===== src/rtl/qam_fifo_reader_if.sv =====
// FIFO read port plus ready/valid output stream of the QAM FIFO reader.
// The master modport is the reader's view; slave is the FIFO/sink side.
interface qam_fifo_reader_if #(
  parameter int unsigned DATA_W = 10
);
  logic              fifo_empty;
  logic [DATA_W-1:0] fifo_read_data;
  logic              fifo_read_enable;
  logic              out_valid;
  logic              out_ready;
  logic [DATA_W-1:0] out_data;

  modport master (
    input  fifo_empty,
    input  fifo_read_data,
    input  out_ready,
    output fifo_read_enable,
    output out_valid,
    output out_data
  );

  modport slave (
    output fifo_empty,
    output fifo_read_data,
    output out_ready,
    input  fifo_read_enable,
    input  out_valid,
    input  out_data
  );
endinterface


===== src/rtl/qam_fifo_reader.sv =====
// Pulls words from a synchronous FIFO (one-cycle read latency) into a 2-entry
// skid buffer and presents them on a registered ready/valid stream.
module qam_fifo_reader #(
  parameter int unsigned DATA_W = 10,
  parameter int unsigned CNT_W  = 16
) (
  input  logic                clk,
  input  logic                rst,
  input  logic                enable,
  qam_fifo_reader_if.master   bus,
  output logic                busy,
  output logic [CNT_W-1:0]    word_count
);

  typedef enum logic [1:0] {StIdle, StRun, StDrain} state_e;

  state_e                       state_q, state_d;
  logic                         inflight_q, inflight_d;
  logic [1:0]                   occ_q, occ_d;
  logic [1:0][DATA_W-1:0]       buf_q, buf_d;
  logic [CNT_W-1:0]             count_q, count_d;
  logic                         rd_en;
  logic                         capture;
  logic                         xfer;

  // Occupancy plus the outstanding read bounds the buffer at two entries.
  always_comb begin
    rd_en   = (state_q == StRun) && !bus.fifo_empty &&
              (({1'b0, occ_q} + {2'b00, inflight_q}) < 3'd2);
    capture = inflight_q;
    xfer    = (occ_q != 2'd0) && bus.out_ready;
  end

  always_comb begin
    state_d = state_q;
    unique case (state_q)
      StIdle:  if (enable) state_d = StRun;
      StRun:   if (!enable) state_d = StDrain;
      StDrain: begin
        if (enable) begin
          state_d = StRun;
        end else if (!inflight_q && (occ_q == 2'd0)) begin
          state_d = StIdle;
        end
      end
      default: state_d = StIdle;
    endcase
  end

  // Pop first, then append the captured word behind whatever remains.
  always_comb begin
    buf_d      = buf_q;
    occ_d      = occ_q;
    inflight_d = rd_en;
    count_d    = count_q;
    if (xfer) begin
      buf_d[0] = buf_q[1];
      occ_d    = occ_q - 2'd1;
      count_d  = count_q + {{(CNT_W-1){1'b0}}, 1'b1};
    end
    if (capture) begin
      if (occ_d == 2'd0) begin
        buf_d[0] = bus.fifo_read_data;
      end else begin
        buf_d[1] = bus.fifo_read_data;
      end
      occ_d = occ_d + 2'd1;
    end
  end

  always_ff @(posedge clk) begin
    if (rst) begin
      state_q    <= StIdle;
      inflight_q <= 1'b0;
      occ_q      <= 2'd0;
      buf_q      <= '0;
      count_q    <= '0;
    end else begin
      state_q    <= state_d;
      inflight_q <= inflight_d;
      occ_q      <= occ_d;
      buf_q      <= buf_d;
      count_q    <= count_d;
    end
  end

  always_comb begin
    bus.fifo_read_enable = rd_en;
    bus.out_valid        = (occ_q != 2'd0);
    bus.out_data         = buf_q[0];
    busy                 = (state_q != StIdle);
    word_count           = count_q;
  end

endmodule


===== src/flat_wrapper.sv =====
// flat-port wrapper written by rule: the top's interface ports become plain ports
module qam_fifo_reader_flat 
#(
  parameter int unsigned DATA_W = 10,
  parameter int unsigned CNT_W  = 16
)
  (clk, rst, enable, busy, word_count, bus_fifo_empty, bus_fifo_read_data, bus_out_ready, bus_fifo_read_enable, bus_out_valid, bus_out_data);
  qam_fifo_reader_if #(.DATA_W(DATA_W)) bus_i ();
  input  logic clk;
  input  logic rst;
  input  logic enable;
  output logic busy;
  output logic [CNT_W-1:0] word_count;
  input wire logic [$bits(bus_i.fifo_empty)-1:0] bus_fifo_empty;
  input wire logic [$bits(bus_i.fifo_read_data)-1:0] bus_fifo_read_data;
  input wire logic [$bits(bus_i.out_ready)-1:0] bus_out_ready;
  output wire logic [$bits(bus_i.fifo_read_enable)-1:0] bus_fifo_read_enable;
  output wire logic [$bits(bus_i.out_valid)-1:0] bus_out_valid;
  output wire logic [$bits(bus_i.out_data)-1:0] bus_out_data;
  assign bus_i.fifo_empty = bus_fifo_empty;
  assign bus_i.fifo_read_data = bus_fifo_read_data;
  assign bus_i.out_ready = bus_out_ready;
  assign bus_fifo_read_enable = bus_i.fifo_read_enable;
  assign bus_out_valid = bus_i.out_valid;
  assign bus_out_data = bus_i.out_data;
  qam_fifo_reader #(.DATA_W(DATA_W), .CNT_W(CNT_W)) u_core (.clk(clk), .rst(rst), .enable(enable), .bus(bus_i), .busy(busy), .word_count(word_count));
endmodule

===== config.mk =====
export PLATFORM = ihp-sg13g2
export DESIGN_NAME = qam_fifo_reader_flat
export DESIGN_NICKNAME = d
export VERILOG_FILES = /design/src/rtl/qam_fifo_reader_if.sv /design/src/rtl/qam_fifo_reader.sv /design/src/flat_wrapper.sv
export SDC_FILE = /design/constraint.sdc
export NUM_CORES = 1
export LEC_CHECK = 0
export BUFFER_PORTS_ARGS = -buffer_cell sg13g2_buf_2
export CAP_MARGIN = 20
export CORE_MARGIN = 25
export CORE_UTILIZATION = 35
export DETAILED_ROUTE_END_ITERATION = 8
export GPL_TIMING_DRIVEN = 0
export SETUP_SLACK_MARGIN = 0.2
export SKIP_CTS_REPAIR_TIMING = 1
export SKIP_LAST_GASP = 1
export SLEW_MARGIN = 5
export SYNTH_ARGS = -nofsm -noshare
export SYNTH_HDL_FRONTEND = slang
export SYNTH_SLANG_ARGS = --single-unit

===== constraint.sdc =====
create_clock -name clk -period 1.45 [get_ports clk]
set_clock_uncertainty 0.05 [all_clocks]
set_input_delay 0 -clock clk [delete_from_list [all_inputs] [get_ports clk]]
set_output_delay 0 -clock clk [all_outputs]
set_load 0.05 [all_outputs]

==> flow_metrics.tcl, run 1 <==
set metrics [dict create \
    outcome "finished clean" \
    cpMaxStageDelayCell "dfrbpq_2" \
    dp.cells 323 \
    setup_viol 0 \
    seq_area_frac_synth_pct 52.99 \
    clock_latency_ns 0.23 \
    seq_power_share_pct 70.4 \
    grt_pass1_wl_mm 11.25 \
    clkPwrFrac_pct 23.4 \
    cp_cell_sequence "o21ai_1, buf_2, buf_2, buf_4, mux2_1, nor2_1, nor3_1" \
    p_sw_w 0.0003557 \
    wl_mm 7.429 \
    area_delta_synth_final_pct 31.98 \
    critPathBufInv 3 \
    fin_tns_setup_ns 0 \
    dieHeight_um 154.1 \
    fin_cells 353 \
    cts_buffers 9 \
    cts.sinks 41 \
    total_leakage_power_nw 364.4 \
    grt_pass1_vias 1708 \
    grt_use_total_pct 4.323 \
    yosys.area_share.simple_pct 25.32 \
    hold_viol 0 \
    rows 27 \
    die_w_um 154.1 \
    worstPathRequired_ns 1.51 \
    initial_core_util_pct 35.99 \
    design_area_sq_um 5002 \
    ys_warn_count 1 \
    rsz0062_at_grt "false" \
    core-area_sq_um 10530 \
    synth.most_common_cell "dfrbpq_1" \
    cap_viol_max_count 0 \
    irDropWorstVdd_mv 3.755 \
    synth_ff_type "dfrbpq_1" \
    wl_per_cell_um 21.05 \
    worst_pin_slew_ns 0.2115 \
    crit_path_start_kind "flip-flop" \
    antenna_cells 0 \
    port_buffers 42 \
    synth_cell_types 25 \
    clk_pin_slew_ns 0.05 \
    netlist_instances 231 \
    yosys.area.top_type "dfrbpq_1" \
    synth.top_cell.area_share_pct 52.99 \
    first_pass_iters 4 \
    combinationalPowerShare_pct 6.2 \
    hold_class "input port to flip-flop" \
    cts_tree "done" \
    ys_seq_elements 41 \
    p_per_area_nw_per_um2 439.9 \
    synthTopCellsByArea "dfrbpq_1, nor2_1, mux2_1" \
    synth_comb_area_leader "simple AND/OR/NAND/NOR gates" \
    drv_fanout 0 \
    htree_levels 3 \
    clockBufferDepth 2 \
    swShare_pct 16.16 \
    critPathMaxFanout 8 \
    vias 1782 \
    tap_cells 0 \
    cp-end-kind "flip-flop" \
    drv_slew 0 \
    synth_compound_area_share_pct 6.462 \
    netlist_area_sq_um 3790 \
    die_area_sq_um 23740 \
    vias_per_cell 5.048 \
    drc 0 \
    muxShareOfSynthArea_pct 5.266 \
    hpwl_mm 5.809 \
    post-route-min-period_ns 1.164 \
    antenna_found_initial 0 \
    syn_area_per_cell_sq_um 16.41 \
    layout-drive-gt1-share_pct 19.55 \
    critical_path.max_stage_delay_ns 0.22 \
    p_int_w 0.001845 \
    regToRegSetupSlack_ns 0.29 \
    worst-setup-path-type "flip-flop to flip-flop" \
    dr.first_iter.drc_count 82 \
    ant_nets 0 \
    grt_overflow 0 \
    crit_family "buffers and inverters" \
    io_pins 44 \
    fmax_mhz 858.9 \
    gp_congestion 0.4969 \
    maxSlewHeadroom_pct 91.56 \
    cp_data_arrival_time_ns 1.22 \
    period_share_pct 80.30 \
    cpMostUsedCell "buf_2" \
    grt_max_degree 9 \
    placed_area_sq_um 4541 \
    nets 363 \
    root_buffer "buf_4" \
    synthXorXnorAreaFrac_pct 4.596 \
    nFillCells 652 \
    synthTopCellsByCount "dfrbpq_1, nor2_1, nand2_1" \
]
-- cell families (layout without fill, tap and decap cells) --
kind of cell	Yosys count	in the layout
AOI/OAI and AO/OA	27	27
xor gates and xnor gates	12	12
buffers and inverters	29	111
DFF	41	41
muxes	11	11
other	1	41
and+or+nand+nor	110	110
-- worst reg2reg max path: cells and delay by family (launching register included) --
family	cells	stage delay (ns)
compound gates	1	0.11
flops	1	0.22
buf+inv	3	0.39
simple gates	2	0.11
mux	1	0.17
-- cell type report --
type	instances	area, sq um	share of cell area, %
Clock inverter	7	38.10	0.7617
Inverter	9	48.99	0.9793
Timing Repair Buffer	66	691.3	13.82
Tie cell	41	297.6	5.948
Buffer	20	148.8	2.974
Clock buffer	9	130.6	2.612
Sequential cell	41	2018	40.33
Multi-Input combinational cell	160	1629	32.57
-- metal layers --
layer	up-vias	wire (um)	GRT usage, %
Metal1	994	-	-
Metal2	758	4276	11.91
Metal3	30	2971	6.075
Metal4	0	181	0
Metal5	-	0	0
-- cell usage in the layout, fill, tap and decap left out --
| master | count |
|---|---|
| or2_1 | 2 |
| or3_1 | 2 |
| nand3_1 | 4 |
| buf_1 | 25 |
| nor4_2 | 5 |
| o21ai_1 | 8 |
| or4_1 | 1 |
| nor4_1 | 1 |
| and2_1 | 2 |
| tiehi | 41 |
| nor2b_1 | 7 |
| and3_1 | 2 |
| nor2_1 | 34 |
| inv_1 | 16 |
| nor3_2 | 2 |
| nand3b_1 | 3 |
| dlygate4sd3_1 | 13 |
| xnor2_1 | 12 |
| dfrbpq_1 | 36 |
| nor3_1 | 13 |
| dfrbpq_2 | 5 |
| nand4_1 | 5 |
| nand2_1 | 25 |
| buf_2 | 46 |
| buf_4 | 11 |
| mux2_1 | 11 |
| nand2b_1 | 2 |
| a21oi_1 | 19 |
-- state kept, by name (all words and copies together), names as in the netlist --
name and cells:
u_core.buf_q 10, u_core.bus.out_data 10, u_core.capture 1, u_core.occ_q 2, u_core.state_q 2, u_core.word_count 16
-- metrics by stage --
| step | total power [W] | hold WS (ns) | worst slack (ns) | util (%) |
|---|---|---|---|---|
| after floorplan | 0.001640 | 0.008720 | 0.2636 | - |
| after global placement | 0.001678 | 0.08071 | 0.09480 | 42.43 |
| after detailed placement | 0.001683 | 0.08270 | 0.08487 | 43.12 |
| after CTS | 0.002199 | -0.1621 | 0.07342 | 44.72 |
| after global routing | 0.002274 | 0.003414 | 0.2050 | 47.49 |
| final | 0.002201 | 0.01211 | 0.2857 | 47.49 |
-- worst paths after layout --
kind | depth (start not counted) | startpoint | to
setup / recovery | 7 | u_core.occ_q[1]$_SDFF_PP0_ | u_core.bus.out_data[7]$_SDFF_PP0_
hold / removal | 3 | rst | u_core.buf_q[18]$_SDFFE_PP0P_
setup reg to reg | 7 | u_core.occ_q[1]$_SDFF_PP0_ | u_core.bus.out_data[7]$_SDFF_PP0_
hold reg to reg | 2 | u_core.buf_q[18]$_SDFFE_PP0P_ | u_core.buf_q[18]$_SDFFE_PP0P_
-- power groups by stage --
stage | Sequential, W | Clock [W] | Combinational [W]
detailed placement | 0.00157 | 0 | 0.000114
global placement | 0.00157 | 0 | 0.000109
CTS | 0.00155 | 0.000537 | 0.000115
floorplan | 0.00157 | 0 | 0.0000729
global route | 0.00155 | 0.000577 | 0.000150
finish | 0.00155 | 0.000516 | 0.000137
No activity file was read; power rests on OpenSTA's default activity.
==> inputs of run 2 (changes only) <==
--- a/config.mk
+++ b/config.mk
@@ -5,6 +5,7 @@
 export SDC_FILE = /design/constraint.sdc
 export NUM_CORES = 1
 export LEC_CHECK = 0
+export ABC_AREA = 1
 export BUFFER_PORTS_ARGS = -buffer_cell sg13g2_buf_2
 export CAP_MARGIN = 20
 export CORE_MARGIN = 25
==> constraint.sdc (replaced) <==
create_clock -name clk -period 1.05 [get_ports clk]
set_clock_uncertainty 0.05 [all_clocks]
set_input_delay 0 -clock clk [delete_from_list [all_inputs] [get_ports clk]]
set_output_delay 0 -clock clk [all_outputs]
set_load 0.05 [all_outputs]
==> run 2 against run 1 <==
  * The flow now finishes with violations (setup timing)
  * Worst setup slack worse by 0.82 ns
  * Wire length up 0.13%
  * Fmax down 27%
  * Highest routed layer unchanged
  * Critical path depth is 4 higher
  * Combinational power increased by 46%
  * Sequential power up 38%
  * Synthesized area down 7.6%
  * Critical path type unchanged
==> flow_metrics.tcl, run 2 <==
set metrics [dict create \
    htree_levels 3 \
    regToRegSetupSlack_ns -0.54 \
    clkPwrFrac_pct 23.4 \
    synthXorXnorAreaFrac_pct 0 \
    layout-drive-gt1-share_pct 31.97 \
    p_int_w 0.002554 \
    yosys.area.top_type "dfrbpq_1" \
    p_sw_w 0.0005021 \
    critPathBufInv 2 \
    synth_comb_area_leader "simple AND/OR/NAND/NOR gates" \
    root_buffer "buf_4" \
    synth.most_common_cell "dfrbpq_1" \
    cp_data_arrival_time_ns 1.65 \
    grt_pass1_wl_mm 10.73 \
    netlist_area_sq_um 3502 \
    use_metal3_pct 6.922 \
    cap_viol_max_count 0 \
    yosys.area_share.simple_pct 19.48 \
    irDropWorstVdd_mv 7.213 \
    pre_cts_ws_ns -0.6761 \
    synth_ff_type "dfrbpq_1" \
    drc 0 \
    cp-end-kind "flip-flop" \
    swShare_pct 16.43 \
    crit_path_start_kind "flip-flop" \
    antenna_cells 0 \
    hold_viol 0 \
    vias 1774 \
    design_area_sq_um 5204 \
    seq_power_share_pct 70.0 \
    post-route-min-period_ns 1.587 \
    fin_util_pct 53.29 \
    synth_cell_types 18 \
    grt_overflow 0 \
    rows 26 \
    hp-start "bus_out_ready" \
    hold_slack_ns 0.003425 \
    outcome "complete, but fails checks" \
    vias_per_cell 4.847 \
    wl_per_cell_um 20.33 \
    dieHeight_um 150.0 \
    holdPathStages 4 \
    p_per_area_nw_per_um2 587.4 \
    grt-busiest-layer "Metal2" \
    first_pass_iters 4 \
    most-common-layout-cells "buf_2, tiehi, buf_1" \
    synth_compound_area_share_pct 13.99 \
    drv_slew 0 \
    worstRegToRegCells 11 \
    ys_warn_count 1 \
    mostFrequentLayoutCell "buf_2" \
    rsz0062_at_grt "true" \
    core-area_sq_um 9765 \
    clk_pin_slew_ns 0.04 \
    antenna_found_initial 0 \
    initial_core_util_pct 35.86 \
    worst-setup-path-type "flip-flop to flip-flop" \
    grt_max_degree 9 \
    synthTopCellsByArea "dfrbpq_1, a21oi_1, inv_1" \
    worst_pin_slew_ns 0.2120 \
    worstReg2RegEnd "u_core.word_count[15]$_SDFFE_PP0P_" \
    area_delta_synth_final_pct 48.60 \
    total_leakage_power_nw 315.5 \
    syn_area_per_cell_sq_um 15.85 \
    io_pins 44 \
    dr.first_iter.drc_count 71 \
    port_buffers 42 \
    cp_cell_sequence "nand2_2, nor2b_1, nand4_1, buf_2, nor3_2, nand4_1, buf_2, nor3_2, nand3_1, nand2b_1, nor2b_1" \
    netlist_instances 221 \
    grt_pass1_vias 1726 \
    setup_slack_ns -0.5373 \
    tap_cells 0 \
    placed_area_sq_um 4306 \
    gp_congestion 0.5174 \
    nets 376 \
    hold_class "input port to flip-flop" \
    synthTopCellsByCount "dfrbpq_1, inv_1, a21oi_1" \
    cpMaxStageDelayCell "dfrbpq_2" \
    fmax_mhz 630.0 \
    crit_family "simple AND/OR/NAND/NOR gates" \
    critPathMaxFanout 4 \
    timing.rr.start "u_core.word_count[0]$_SDFFE_PP0P_" \
    hold-path-endpoint "u_core.occ_q[0]$_SDFF_PP0_" \
    combinationalPowerShare_pct 6.6 \
    worstPathRequired_ns 1.11 \
    violations "setup timing" \
    die_w_um 150.0 \
    grt_use_total_pct 4.365 \
    cts.sinks 41 \
    clock_latency_ns 0.23 \
    cts_buffers 9 \
    cts_tree "done" \
    die_area_sq_um 22510 \
    critical_path.max_stage_delay_ns 0.21 \
    maxSlewHeadroom_pct 91.54 \
    muxShareOfSynthArea_pct 0 \
    grt_use_metal2_pct 10.99 \
    wl_mm 7.439 \
    ys_seq_elements 41 \
    drv_fanout 0 \
    period_share_pct 151.2 \
    setup_viol 27 \
    clockBufferDepth 2 \
    ant_nets 0 \
    hpwl_mm 5.404 \
    largest_reg_flops 16 \
    synth.top_cell.area_share_pct 57.36 \
    seq_area_frac_synth_pct 57.36 \
    use_metal4_pct 0 \
]
[run 2: cell types whose count changed in the layout (fill, tap and decap cells not counted), sizes merged, moves of 3 or more]
cell / change
inv: +22
nor2: -9
nor4: -6
a221oi: +10
o21ai: +6
a21oi: +5
nand2: -3
xnor2: -12
mux2: -11
nand3b: -3
buf: +23
[run 2: worst max path at each step]
stage | from | slack (ns) | cells after the start | endpoint
after floorplan | u_core.word_count[1]$_SDFFE_PP0P_ | -0.41 | 9 | u_core.word_count[15]$_SDFFE_PP0P_
after global placement | u_core.occ_q[1]$_SDFF_PP0_ | -0.62 | 9 | u_core.word_count[15]$_SDFFE_PP0P_
after detailed placement | u_core.occ_q[1]$_SDFF_PP0_ | -0.68 | 9 | u_core.word_count[15]$_SDFFE_PP0P_
after CTS | u_core.occ_q[1]$_SDFF_PP0_ | -0.70 | 9 | u_core.word_count[15]$_SDFFE_PP0P_
after global routing | u_core.word_count[0]$_SDFFE_PP0P_ | -0.67 | 11 | u_core.word_count[15]$_SDFFE_PP0P_
final | u_core.word_count[0]$_SDFFE_PP0P_ | -0.54 | 11 | u_core.word_count[15]$_SDFFE_PP0P_
[run 2: metrics by stage]
stage / instances / setup TNS (ns) / total power [W]
after global routing: 366 / -6.386 / 0.003174
after global placement: 303 / -3.734 / 0.002306
final: 366 / -3.769 / 0.003057
after detailed placement: 312 / -6.008 / 0.002312
after CTS: 328 / -6.549 / 0.003025
after floorplan: 261 / -2.223 / 0.002259
[run 2: cell type report]
class | count | area (sq um)
plain buffers | 20 | 199.6
clock buffers | 9 | 130.6
clock inverters | 7 | 38.10
fillers | 563 | 4561
inverters | 31 | 186.9
multi-input cells | 128 | 1310
flip-flops and latches | 41 | 2021
tie cells | 41 | 297.6
repair buffers | 89 | 1020
[run 2: power by group through the flow]
stage                     sequential (W)  clock (W)  combinational (W)
after CTS                        0.00214   0.000742           0.000147
after global routing             0.00214   0.000817           0.000220
after detailed placement         0.00217          0           0.000147
after floorplan                  0.00216          0          0.0000947
after global placement           0.00216          0           0.000141
final                            0.00214   0.000717           0.000200
[run 2: routing by layer]
layer | wire (um) | vias to the layer above
Metal1 | - | 1002
Metal2 | 4254 | 746
Metal3 | 3078 | 26
Metal4 | 107 | 0
Metal5 | 0 | -
[run 2: cells by family (layout without fill, tap and decap cells)]
| group | count (synthesis) | after routing |
|---|---|---|
| flops | 41 | 41 |
| compound gates | 48 | 48 |
| simple gates | 80 | 80 |
| other cells | 1 | 41 |
| buf+inv | 51 | 156 |
[run 2: worst min-delay path: stages]
cell     delay (ns)
buf_2          0.07
nor2_1         0.05
a21oi_1        0.07
a21oi_1        0.07
